## src/rtl/uart_config_handler.sv

```systemverilog
// UART configuration handler: forwards RX bytes, detects the SYN request sequence and
// decodes configuration packets into the active {data_width, parity_mode, stop_bits}.
// Optional packet acknowledge outputs are enabled with `define UART_CONFIG_ACK_EN.

package uart_config_pkg;
    localparam int unsigned SYN_NUMBER = 3;
    localparam logic [7:0]  SYN_BYTE   = 8'h16;

    typedef struct packed {
        logic [1:0] data_width;
        logic [1:0] parity_mode;
        logic [1:0] stop_bits;
    } uart_config_s;

    localparam uart_config_s STD_CONFIGURATION = 6'b11_00_00;
endpackage

module uart_config_handler
    import uart_config_pkg::*;
#(
    parameter int unsigned SYN_COUNT      = SYN_NUMBER,
    parameter int unsigned TIMEOUT_CYCLES = 1_000_000
) (
    input  logic       clk_i,
    input  logic       rst_n_i,
    input  logic [7:0] rx_data_i,
    input  logic       rx_valid_i,
    input  logic [5:0] sw_cfg_i,
    input  logic       sw_cfg_we_i,
    output logic [7:0] data_o,
    output logic       data_valid_o,
    output logic [5:0] config_o,
    output logic       config_busy_o,
    output logic       config_req_o,
    output logic       config_done_o,
`ifdef UART_CONFIG_ACK_EN
    output logic       config_fail_o,
    output logic [7:0] ack_data_o,
    output logic       ack_valid_o
`else
    output logic       config_fail_o
`endif
);

    localparam int unsigned SYN_W = $clog2(SYN_COUNT + 1);
    localparam int unsigned TMO_W = $clog2(TIMEOUT_CYCLES);

    typedef enum logic [1:0] {
        MAIN   = 2'd0,
        CONFIG = 2'd1,
        COMMIT = 2'd2
    } state_e;

    state_e             state;
    logic [SYN_W-1:0]   syn_cnt;
    logic [TMO_W-1:0]   tmo_cnt;
    uart_config_s       cfg_q;
    uart_config_s       shadow;

    logic [1:0]         pkt_id;
    logic [1:0]         pkt_opt;
    logic               syn_hit;
    logic               sw_legal;
    uart_config_s       snap_c;

    assign pkt_id   = rx_data_i[1:0];
    assign pkt_opt  = rx_data_i[3:2];
    assign syn_hit  = (rx_data_i == SYN_BYTE) && (syn_cnt == SYN_W'(SYN_COUNT - 1));
    assign sw_legal = ~sw_cfg_i[1];
    assign config_o = cfg_q;

    // Configuration the shadow starts from when a request sequence completes
    always_comb begin
        snap_c = cfg_q;
        if (state == COMMIT)
            snap_c = shadow;
        else if (sw_cfg_we_i && sw_legal)
            snap_c = uart_config_s'(sw_cfg_i);
    end

    always_ff @(posedge clk_i or negedge rst_n_i) begin
        if (!rst_n_i) begin
            state         <= MAIN;
            syn_cnt       <= '0;
            tmo_cnt       <= '0;
            cfg_q         <= STD_CONFIGURATION;
            shadow        <= STD_CONFIGURATION;
            data_o        <= 8'h00;
            data_valid_o  <= 1'b0;
            config_busy_o <= 1'b0;
            config_req_o  <= 1'b0;
            config_done_o <= 1'b0;
            config_fail_o <= 1'b0;
`ifdef UART_CONFIG_ACK_EN
            ack_data_o    <= 8'h00;
            ack_valid_o   <= 1'b0;
`endif
        end else begin
            data_valid_o  <= 1'b0;
            config_req_o  <= 1'b0;
            config_done_o <= 1'b0;
            config_fail_o <= 1'b0;
`ifdef UART_CONFIG_ACK_EN
            ack_valid_o   <= 1'b0;
`endif
            case (state)
                CONFIG: begin
                    if (rx_valid_i) begin
                        tmo_cnt <= '0;
`ifdef UART_CONFIG_ACK_EN
                        ack_valid_o <= 1'b1;
                        ack_data_o  <= {4'b0000, pkt_opt, pkt_id};
`endif
                        case (pkt_id)
                            2'b01: shadow.data_width  <= pkt_opt;
                            2'b10: shadow.parity_mode <= pkt_opt;
                            2'b11: begin
                                if (pkt_opt[1]) begin
                                    state         <= MAIN;
                                    config_busy_o <= 1'b0;
                                    config_fail_o <= 1'b1;
`ifdef UART_CONFIG_ACK_EN
                                    ack_data_o    <= 8'hFF;
`endif
                                end else begin
                                    shadow.stop_bits <= pkt_opt;
                                end
                            end
                            default: begin
                                state         <= COMMIT;
                                config_busy_o <= 1'b0;
                            end
                        endcase
                    end else if (tmo_cnt == TMO_W'(TIMEOUT_CYCLES - 1)) begin
                        state         <= MAIN;
                        config_busy_o <= 1'b0;
                        config_fail_o <= 1'b1;
`ifdef UART_CONFIG_ACK_EN
                        ack_valid_o   <= 1'b1;
                        ack_data_o    <= 8'hFF;
`endif
                    end else if (!(&tmo_cnt)) begin
                        tmo_cnt <= tmo_cnt + TMO_W'(1);
                    end
                end

                default: begin
                    // COMMIT behaves like MAIN for incoming bytes; its software write is dropped
                    if (state == COMMIT) begin
                        cfg_q         <= shadow;
                        config_done_o <= 1'b1;
                        state         <= MAIN;
                    end else if (sw_cfg_we_i) begin
                        if (sw_legal)
                            cfg_q <= uart_config_s'(sw_cfg_i);
                        else
                            config_fail_o <= 1'b1;
                    end

                    if (rx_valid_i) begin
                        data_o       <= rx_data_i;
                        data_valid_o <= 1'b1;
                        if (syn_hit) begin
                            syn_cnt       <= '0;
                            shadow        <= snap_c;
                            tmo_cnt       <= '0;
                            state         <= CONFIG;
                            config_busy_o <= 1'b1;
                            config_req_o  <= 1'b1;
                        end else if (rx_data_i == SYN_BYTE) begin
                            syn_cnt <= syn_cnt + SYN_W'(1);
                        end else begin
                            syn_cnt <= '0;
                        end
                    end
                end
            endcase
        end
    end

endmodule
```

## config.mk

```make
export PLATFORM = asap7
export DESIGN_NAME = uart_config_handler
export DESIGN_NICKNAME = d
export VERILOG_FILES = /design/src/rtl/uart_config_handler.sv
export SDC_FILE = /design/constraint.sdc
export NUM_CORES = 1
export LEC_CHECK = 0
export BUFFER_PORTS_ARGS = -buffer_cell BUFx2_ASAP7_75t_R
export CAP_MARGIN = 40
export CORE_ASPECT_RATIO = 0.9
export CORE_MARGIN = 1
export CORE_UTILIZATION = 41
export CORNER = TC
export DETAILED_ROUTE_END_ITERATION = 8
export PLACE_DENSITY = 0.65
export SLEW_MARGIN = 30
export SYNTH_ARGS = -nofsm -noshare
export SYNTH_HDL_FRONTEND = slang
export SYNTH_SLANG_ARGS = --single-unit
```

## constraint.sdc

```tcl
# times in ps, capacitances in fF
create_clock -name clk_i -period 460 [get_ports clk_i]
set_input_delay 46 -clock clk_i [delete_from_list [all_inputs] [get_ports clk_i]]
set_output_delay 46 -clock clk_i [all_outputs]
set_load 5 [all_outputs]
```

==> results of run 1 <==
synth_stat cells:
library cell and n:
NAND3x1 1, OR4x1 12, NOR2x2 1, NOR2x1 8, NAND2x1 22, OA21x2 10, AND4x1 1, AO22x2 1
NOR3x1 2, AOI211x1 1, OR5x2 1, AO21x1 34, AO211x2 1, AND3x1 11, OA33x2 1, BUFx2 5
AO221x1 2, OAI21x1 12, AND5x2 1, AND2x2 11, BUFx6f 3, AND5x1 3, DFFASRHQNx1 49, AOI21x1 9
OR3x1 20, OA211x2 12, OR2x2 1, OAI22x1 3, AO221x2 1, INVx1 54, OR5x1 2, OR2x4 2
TIEHIx1 1, AO21x2 4, BUFx3 2
area by class of cell:
cell class	instances	area, µm²
fill	528	51.2
multi-input combinational	190	19.4
sequential	49	18.6
timing repair buffer	40	2.93
inverter	54	2.36
tie	49	2.14
tap	70	2.04
clock buffer	7	0.773
clock inverter	1	0.0875
state kept, by name, summed over array words and instances (netlist names), 2 cells and up:
name / flops
syn_cnt: 2
config_o: 6
data_o: 8
state: 2
shadow: 6
tmo_cnt: 20
kinds of logic after synthesis:
group,after synthesis
flip-flops,49
AO/OA/AOI/OAI,91
other,1
AND/OR/NAND/NOR,99
buffers and inverters,64
per-layer routing:
metal  GRT usage  vias up  share of wire
M2         0.166     1739           0.42
M5        0.0228        0          0.035
M4        0.0127       26          0.072
M1             -     1166              -
M3         0.128      173           0.48
M7             0        -              0
M6             0        0              0
cells in the final DEF, fill, tap and decap left out:
cell / n
TIEHIx1: 49
AO21x2: 4
AO22x2: 1
AND2x2: 11
BUFx10: 2
OA33x2: 1
INVx4: 1
AO221x2: 1
NAND2x1: 22
OR4x1: 12
OAI21x1: 12
AOI211x1: 1
NOR2x2: 1
NOR2x1: 8
AND5x2: 1
OR3x1: 20
OAI22x1: 3
AO221x1: 2
AND4x1: 1
AO21x1: 34
NAND3x1: 1
DFFASRHQNx1: 49
OR2x4: 2
INVx1: 54
OR5x1: 2
NOR3x1: 2
BUFx2: 44
OA21x2: 10
OR2x2: 1
AOI21x1: 9
AO211x2: 1
AND3x1: 11
BUFx3: 1
OR5x2: 1
AND5x1: 3
OA211x2: 12
report_power, final:
| group | internal [µW] | switching (µW) |
|---|---|---|
| sequential | 109 | 16.0 |
| clock | 30.4 | 42.4 |
| combinational | 23.5 | 32.1 |
repair_timing:
| action | 4_1_cts | 5_1_grt |
|---|---|---|
| hold buffers | 2 | 1 |
| endpoints found under the setup margin | 0 | 0 |
| hold endpoints to repair | 2 | 1 |
per-stage QoR:
step	util	hold slack [ps]	power [µW]	worst slack (ps)
floorplan	-	19.3	170	119
detailed placement	0.475	56.1	184	101
finish	0.486	-0.735	253	97.7
global route	0.486	0.692	261	88.3
CTS	0.485	0.319	254	98.3
global placement	0.475	55.7	183	109
worst max path at each step:
stage | startpoint | to | slack (ps) | cells after the start
5_1_grt | tmo_cnt[0] | tmo_cnt[14] | 88 | 6
2_1_floorplan | tmo_cnt[0] | tmo_cnt[18] | 119 | 7
3_5_place_dp | tmo_cnt[0] | tmo_cnt[4] | 101 | 6
4_1_cts | tmo_cnt[0] | tmo_cnt[4] | 98 | 6
3_3_place_gp | tmo_cnt[0] | tmo_cnt[18] | 109 | 6
6_report | tmo_cnt[0] | tmo_cnt[4] | 98 | 6
==> summary.md, run 1 <==
| Metric | Value |
|---|---|
| Status | `finished with violations` |
| Failing checks | `negative hold slack` |
| Setup TNS Final | `0 ps` |
| Crit share post-route | `0.788` |
| Routed vias | `3104` |
| Largest family of logic cells by synthesized area | `compound AO/OA/AOI/OAI gates` |
| M3 WL | `385 µm` |
| CTS sink cnt | `49` |
| Drt first-iter violations | `47` |
| Nets@finish | `407` |
| Mean number of vias per cell | `6.75` |
| Area share of the largest cell type after synthesis | `0.449` |
| WP buf/inv | `0` |
| Crit path DAT | `408 ps` |
| Layout Cells excl Fill | `460` |
| Root Driver | `BUFx2` |
| Finished Cell Area | `48.3 µm²` |
| Setup slack, reg-to-reg | `98 ps` |
| FMAX | `2.76 GHz` |
| CP max FO | `16` |
| Least-Margin Pin Slew | `156 ps` |
| Largest net degree at the start of global routing | `28` |
| Leak pwr | `0.0327 µW` |
| Power per cell area | `5240 mW/mm²` |
| Post-CTS Setup Bufs | `0` |
| Slew Viols, Final | `0` |
| CTS buffer count | `5` |
| CTS max path bufs | `2` |
| Routed wire per std cell | `1.76 µm` |
| Synthesis-stage register bit count | `49` |
| Final WL | `808 µm` |
| M4 WL | `58 µm` |
| Initial cell density of the core | `0.416` |
| Min Clock Period, post-route | `362 ps` |
| Worst Setup Start Kind | `register` |
| Area grow syn2layout | `16.8%` |
| Placed Area | `47.3 µm²` |
| First-pass GRT wire length | `1300 µm` |
| Final Setup Violations | `0` |
| Post-CTS sizing | `0` |
| Worst-case reg-to-reg path depth | `6` |
| Simple-gate share of the synthesized area | `0.232` |
| WHS | `-0.735 ps` |
| Worst Clk Skew | `7.59 ps` |
| Post-Syn Area | `41.4 µm²` |
| Hold WC Path Type | `in -> async` |
| Total GRT Usage | `0.0671` |
| TritonCTS clock tree | `built` |
| H-tree depth | `2` |
| VDD IR-drop max | `1.67 mV` |
| Adder-Cell Fraction of Synth Area | `0` |
| Post-synth top area cell | `DFFASRHQNx1` |
| Vias in the first global route | `2768` |
| RR Startpoint | `tmo_cnt[0]` |
| Share of layout cells above drive strength 1 | `0.244` |
| DRC | `0` |
| Crit-path leading delay family | `simple AND/OR/NAND/NOR gates` |
| First-pass DRT Iterations | `2` |
| XOR/XNOR Fraction of Synth Area | `0` |
| PortBufs | `36` |
| Top post-synthesis cells by area | `DFFASRHQNx1 (45%), AO21x1 (7.2%), INVx1 (5.7%)` |
| Insertion delay to the later sink of the worst-skew pair | `59 ps` |
| Cells after Synth | `304` |
| Post-route ant nets | `0` |
| Placed Instances | `449` |
| DP Wirelength | `602 µm` |
| Width of the die | `12.6 µm` |
| Max-capacitance violation count | `0` |
| M2 wire length | `337 µm` |
| Std-Cell Rows | `35` |
| Height of the die | `11.5 µm` |
| RSZ-0062 raised after global routing | `false` |
| I/O pin total | `37` |
| Crit path largest cell delay | `92 ps` |
| Reg2reg end | `tmo_cnt[4]` |
| Slowest stage cell, crit path | `DFFASRHQNx1` |
| Synth unique cells | `35` |
| Std-Cell Core Area | `99.5 µm²` |
| Antenna cells | `0` |
| Crit-path cells | `OR5x2, NOR2x2, AND5x2, AO211x2, OA21x2, AO21x1` |
| Compound-Gate Fraction of Synth Area | `0.238` |
| Final Hold Fails | `1` |
| Syn avg cell area | `0.136 µm²` |
| Critical Path Sink Type | `register` |
| Routability-driven placement congestion ratio | `0.582` |
| Clock transition at the registers of the reported paths | `47 ps` |
| Relative slew slack | `0.512` |
| Seq/Total Area, Yosys | `0.449` |
| Warnings, synthesis | `1` |
| Worst Path Class, Setup | `reg -> reg` |
| CP Data Required Time | `506 ps` |
| Gr ovfl total | `0` |
| Die area | `145 µm²` |
No activity file was read; power rests on OpenSTA's default activity.
==> run 2: changes to the inputs <==
- PLACE_DENSITY: 0.65 -> 0.67
- clock period: 460 -> 325 ps (I/O delays scaled with it)
==> summary.md, run 2 (synthesis results as in run 1) <==
| Metric | Value |
|---|---|
| Share of layout cells above drive strength 1 | `0.316 (was 0.244)` |
| Leak pwr | `0.0399 µW (was 0.0327 µW)` |
| Least-Margin Pin Slew | `139 ps (was 156 ps)` |
| PortBufs | `36 (unchanged)` |
| Final Hold Fails | `3 (was 1)` |
| I/O pin total | `37 (unchanged)` |
| Gr ovfl total | `0 (unchanged)` |
| Worst Setup Start Kind | `register (unchanged)` |
| Total GRT Usage | `0.0715 (was 0.0671)` |
| WHS | `-1.69 ps (was -0.735 ps)` |
| CTS max path bufs | `2 (unchanged)` |
| Min Clock Period, post-route | `328 ps (was 362 ps)` |
| Worst Clk Skew | `7.17 ps (was 7.59 ps)` |
| Vias in the first global route | `3122 (was 2768)` |
| FMAX | `3.05 GHz (was 2.76 GHz)` |
| Antenna cells | `0 (unchanged)` |
| Power per cell area | `6940 mW/mm² (was 5240 mW/mm²)` |
| Width of the die | `12.6 µm (unchanged)` |
| Height of the die | `11.5 µm (unchanged)` |
| CP max FO | `6 (was 16)` |
| Area grow syn2layout | `25.4% (was 16.8%)` |
| Routed wire per std cell | `1.68 µm (was 1.76 µm)` |
| Commonest non-fill, non-tap cells in the layout | `INVx1 (54), BUFx2 (51), DFFASRHQNx1 (49), TIEHIx1 (49), AO21x1 (34) (was INVx1 (54), DFFASRHQNx1 (49), TIEHIx1 (49))` |
| Setup TNS Final | `-9.20 ps (was 0 ps)` |
| DP Wirelength | `624 µm (was 602 µm)` |
| Routed vias | `3228 (was 3104)` |
| Insertion delay to the later sink of the worst-skew pair | `59 ps (about the same)` |
| Layout Cells excl Fill | `500 (was 460)` |
| Root Driver | `BUFx2 (unchanged)` |
| Std-Cell Core Area | `99.5 µm² (unchanged)` |
| Worst Path Class, Setup | `reg -> reg (unchanged)` |
| Std-Cell Rows | `35 (unchanged)` |
| Hold WC Path Type | `in -> async (unchanged)` |
| Relative slew slack | `0.565 (was 0.512)` |
| Status | `finished with violations (unchanged)` |
| Final Setup Violations | `7 (was 0)` |
| First-pass GRT wire length | `1390 µm (was 1300 µm)` |
| Routability-driven placement congestion ratio | `0.571 (was 0.582)` |
| TritonCTS clock tree | `built (unchanged)` |
| CP Data Required Time | `369 ps (was 506 ps)` |
| Finished Cell Area | `51.9 µm² (was 48.3 µm²)` |
| CTS buffer count | `5 (unchanged)` |
| Max-capacitance violation count | `0 (unchanged)` |
| Worst setup margin | `-2.61 ps (was 97.7 ps)` |
| Drt first-iter violations | `66 (was 47)` |
| Final WL | `838 µm (was 808 µm)` |
| Largest net degree at the start of global routing | `28 (unchanged)` |
| Placed Instances | `472 (was 449)` |
| Crit path DAT | `372 ps (was 408 ps)` |
| Mean number of vias per cell | `6.46 (was 6.75)` |
| Initial cell density of the core | `0.416 (unchanged)` |
| CTS sink cnt | `49 (unchanged)` |
| H-tree depth | `2 (unchanged)` |
| Die area | `145 µm² (unchanged)` |
| Critical Path Sink Type | `register (unchanged)` |
| Placed Area | `49.3 µm² (was 47.3 µm²)` |
| Dpl ws | `-5.94 ps (was 101 ps)` |
| VDD IR-drop max | `2.39 mV (was 1.67 mV)` |
| Largest reg by FF count | `tmo_cnt (unchanged)` |
| First-pass DRT Iterations | `4 (was 2)` |
| Clock transition at the registers of the reported paths | `46 ps (was 47 ps)` |
| Crit share post-route | `1.01 (was 0.788)` |
| Commonest non-fill, non-tap cell in the layout | `INVx1 (unchanged)` |
| RSZ-0062 raised after global routing | `true (was false)` |
| Slew Viols, Final | `0 (unchanged)` |
| Nets@finish | `447 (was 407)` |
| Post-route ant nets | `0 (unchanged)` |
| DRC | `0 (unchanged)` |
| Top Registers | `tmo_cnt: 20 flops, data_o: 8 flops (unchanged)` |
| Failing checks | `negative hold slack, negative setup slack (was negative hold slack)` |
| Max FFs per register | `20 (unchanged)` |
## run 2: worst max-delay path: stages (launching register included)
cell and delay (ps):
DFFASRHQNx1 83, OR5x2 73, OR2x4 41, NOR2x2 17, AO211x2 38, BUFx6f 23
AO21x1 16, AO22x2 21
## run 2: path summary, 6_finish.rpt
kind	startpoint	endpoint	slack (ps)	cells past startpoint
min in group clk_i	rx_data_i[4]	data_o[4]	3	3
setup reg to reg	tmo_cnt[1]	tmo_cnt[14]	-3	7
setup / recovery	tmo_cnt[1]	tmo_cnt[14]	-3	7
max in group asynchronous	rst_n_i	data_o[3]	221	3
hold / removal	rst_n_i	config_o[2]	-2	2
hold reg to reg	shadow[3]	shadow[3]	54	1
## run 2: final cells by class
class                           count  area [µm²]
Tap cell                           70        2.04
Tie cell                           49        2.14
Multi-Input combinational cell    190        19.5
Clock buffer                        6       0.569
Timing Repair Buffer               80        6.56
Fill cell                         520        47.6
Clock inverter                      2       0.146
Inverter                           54        2.36
Sequential cell                    49        18.6
## run 2: layer usage
metal | wire (µm) | vias up | GRT usage | share of wire
M4 | 64 | 25 | 0.0197 | 0.076
M5 | 22 | 0 | 0.0172 | 0.026
M2 | 320 | 1788 | 0.155 | 0.38
M6 | 0 | 0 | 0 | 0
M1 | - | 1246 | - | -
M7 | 0 | - | 0 | 0
M3 | 432 | 169 | 0.154 | 0.52
## run 2: power by group
part	total, µW	switching, µW	leakage [µW]	internal, µW
clock	90.6	59.3	0.000801	31.3
combinational	101	56.1	0.0311	44.6
sequential	169	14.7	0.00804	154
## run 2: stage by stage
| stage | utilization | total power, µW |
|---|---|---|
| finish | 0.521 | 360 |
| global route | 0.521 | 373 |
| CTS | 0.518 | 359 |
| detailed placement | 0.496 | 270 |
| global placement | 0.496 | 268 |
| floorplan | - | 241 |
## run 2: what timing repair did
action | CTS | global route
hold buffers | 9 | 1
pin swaps | 5 | 7
gates cloned | 1 | 0
resized for setup | 3 | 1
hold endpoints to repair | 31 | 1
endpoints found under the setup margin | 17 | 18
setup buffers | 7 | 2
==> run 3: changes to the inputs <==
- BUFFER_PORTS_ARGS: -buffer_cell BUFx2_ASAP7_75t_R -> not set
- DONT_BUFFER_PORTS: not set -> 1
- GPL_TIMING_DRIVEN: not set -> 0
- PLACE_DENSITY: 0.67 -> 0.64
- RECOVER_POWER: not set -> 25
==> summary.md, run 3 (synthesis results as in run 1) <==
| Metric | Value |
|---|---|
| Placed Instances | `422 (was 472)` |
| Height of the die | `11.5 µm (unchanged)` |
| Worst-case reg-to-reg path depth | `6 (was 7)` |
| Top Registers | `tmo_cnt: 20 flops, data_o: 8 flops (unchanged)` |
| CP startpoint | `tmo_cnt[2] (was tmo_cnt[1])` |
| Vias in the first global route | `2905 (was 3122)` |
| Insertion delay to the later sink of the worst-skew pair | `59 ps (about the same)` |
| CTS buffer count | `5 (unchanged)` |
| CTS max path bufs | `2 (unchanged)` |
| Worst setup margin | `-2.35 ps (was -2.61 ps)` |
| Routed wire per std cell | `1.74 µm (was 1.68 µm)` |
| Std-Cell Rows | `35 (unchanged)` |
| Routed vias | `3218 (was 3228)` |
| Dpl ws | `-22.5 ps (was -5.94 ps)` |
| Worst Hold End | `syn_cnt[0]` |
| I/O pin total | `37 (unchanged)` |
| Hold Startpoint | `rx_data_i[4]` |
| Worst Clk Skew | `7.39 ps (was 7.17 ps)` |
| Storage element area | `18.6 µm² (unchanged)` |
| Mean number of vias per cell | `6.65 (was 6.46)` |
| Critical Path Sink Type | `register (unchanged)` |
| CTS sink cnt | `49 (unchanged)` |
| Largest reg by FF count | `tmo_cnt (unchanged)` |
| Worst Setup Start Kind | `register (unchanged)` |
| Filler cell count | `555 (was 520)` |
| Die area | `145 µm² (unchanged)` |
| Drt first-iter violations | `44 (was 66)` |
| Post-route ant nets | `0 (unchanged)` |
| Total GRT Usage | `0.0690 (was 0.0715)` |
| Max FFs per register | `20 (unchanged)` |
| Status | `finished with violations (unchanged)` |
| Routability-driven placement congestion ratio | `0.528 (was 0.571)` |
| Finished Cell Area | `50.6 µm² (was 51.9 µm²)` |
| DP Wirelength | `581 µm (was 624 µm)` |
| First-pass GRT wire length | `1350 µm (was 1390 µm)` |
| Failing checks | `negative setup slack (was negative hold slack, negative setup slack)` |
| Crit path DAT | `367 ps (was 372 ps)` |
| Placed Area | `45.6 µm² (was 49.3 µm²)` |
| Antenna cells | `0 (unchanged)` |
| Width of the die | `12.6 µm (unchanged)` |
| Hold WC Path Type | `in -> reg (was in -> async)` |
| Worst Path Class, Setup | `reg -> reg (unchanged)` |
| Min Clock Period, post-route | `327 ps (was 328 ps)` |
| TritonCTS clock tree | `built (unchanged)` |
| Commonest non-fill, non-tap cells in the layout | `INVx1 (54), DFFASRHQNx1 (49), TIEHIx1 (49) (was INVx1 (54), BUFx2 (51), DFFASRHQNx1 (49), TIEHIx1 (49), AO21x1 (34))` |
| RSZ-0062 raised after global routing | `true (unchanged)` |
| Final WL | `844 µm (was 838 µm)` |
| Final Hold Fails | `0 (was 3)` |
| RR Startpoint | `tmo_cnt[2] (was tmo_cnt[1])` |
| First-pass DRT Iterations | `3 (was 4)` |
| Max-capacitance violation count | `0 (unchanged)` |
| PortBufs | `0 (was 36)` |
| Area grow syn2layout | `22.3% (was 25.4%)` |
| Layout Cells excl Fill | `484 (was 500)` |
| Setup slack, reg-to-reg | `-2 ps (was -3 ps)` |
| Least-Margin Pin Slew | `96.1 ps (was 139 ps)` |
| Crit share post-route | `1.01 (about the same)` |
| Multi-input gate area | `19.7 µm² (was 19.5 µm²)` |
| VDD IR-drop max | `2.17 mV (was 2.39 mV)` |
| CP Data Required Time | `365 ps (was 369 ps)` |
| Gr ovfl total | `0 (unchanged)` |
| Largest net degree at the start of global routing | `50 (was 28)` |
| DRC | `0 (unchanged)` |
| FMAX | `3.05 GHz (about the same)` |
| Commonest non-fill, non-tap cell in the layout | `INVx1 (unchanged)` |
| Reg2reg end | `tmo_cnt[18] (was tmo_cnt[14])` |
| H-tree depth | `2 (unchanged)` |
| Nets@finish | `431 (was 447)` |
| Root Driver | `BUFx2 (unchanged)` |
| Initial cell density of the core | `0.416 (unchanged)` |
| Hold path depth | `4` |
| Final Setup Violations | `1 (was 7)` |
| Share of layout cells above drive strength 1 | `0.292 (was 0.316)` |
| Leak pwr | `0.0377 µW (was 0.0399 µW)` |
| Clock transition at the registers of the reported paths | `50 ps (was 46 ps)` |
| Std-Cell Core Area | `99.5 µm² (unchanged)` |
| Power per cell area | `6760 mW/mm² (was 6940 mW/mm²)` |
| CP max FO | `6 (unchanged)` |
| Slew Viols, Final | `0 (unchanged)` |
| Relative slew slack | `0.700 (was 0.565)` |
| Setup TNS Final | `-2.35 ps (was -9.20 ps)` |
run 3: worst max path at each step:
stage,to,slack (ps),cells past startpoint
after floorplan,tmo_cnt[18],-5,7
after global placement,tmo_cnt[14],-19,8
after detailed placement,tmo_cnt[14],-23,8
after CTS,tmo_cnt[18],-14,7
after global routing,tmo_cnt[18],-8,6
final,tmo_cnt[18],-2,6
run 3: report_power, final:
part           total, µW  switching, µW  internal, µW
clock network       82.2           61.4          20.8
logic               87.5           49.8          37.7
registers            172           18.2           154
run 3: critical path, cell delays in order (launching register included):
cell	delay, ps
DFFASRHQNx1	74
OR5x2	75
OR3x1	38
OR4x1	44
OR3x1	36
OR3x1	34
OAI21x1	9
run 3: cell type report:
type	instances	area share
clock buffers	5	0.00720
repair buffers	55	0.0864
tie cells	49	0.0423
well taps	70	0.0403
plain buffers	9	0.0164
multi-input cells	190	0.389
clock inverters	3	0.00518
flip-flops and latches	49	0.367
inverters	54	0.0467
run 3: what timing repair did:
item	4_1_cts	5_1_grt
endpoints found under the setup margin	15	20
pin swaps	8	10
gates resized for setup	1	1
endpoints found under the hold margin	70	16
hold buffers	30	6
setup buffers	8	9
run 3: routing by layer:
| metal | vias up | wire length, µm | GRT usage |
|---|---|---|---|
| M1 | 1214 | - | - |
| M7 | - | 0 | 0 |
| M6 | 0 | 0 | 0 |
| M4 | 26 | 79 | 0.0205 |
| M3 | 178 | 412 | 0.140 |
| M2 | 1800 | 329 | 0.160 |
| M5 | 0 | 23 | 0.0166 |
run 3: metrics by stage:
| step | total power, µW | util | hold WS (ps) |
|---|---|---|---|
| floorplan | 241 | - | 5.83 |
| global placement | 247 | 0.458 | 12.8 |
| detailed placement | 248 | 0.458 | 13.0 |
| CTS | 342 | 0.495 | 0.205 |
| global route | 353 | 0.509 | 1.67 |
| finish | 342 | 0.509 | 5.30 |
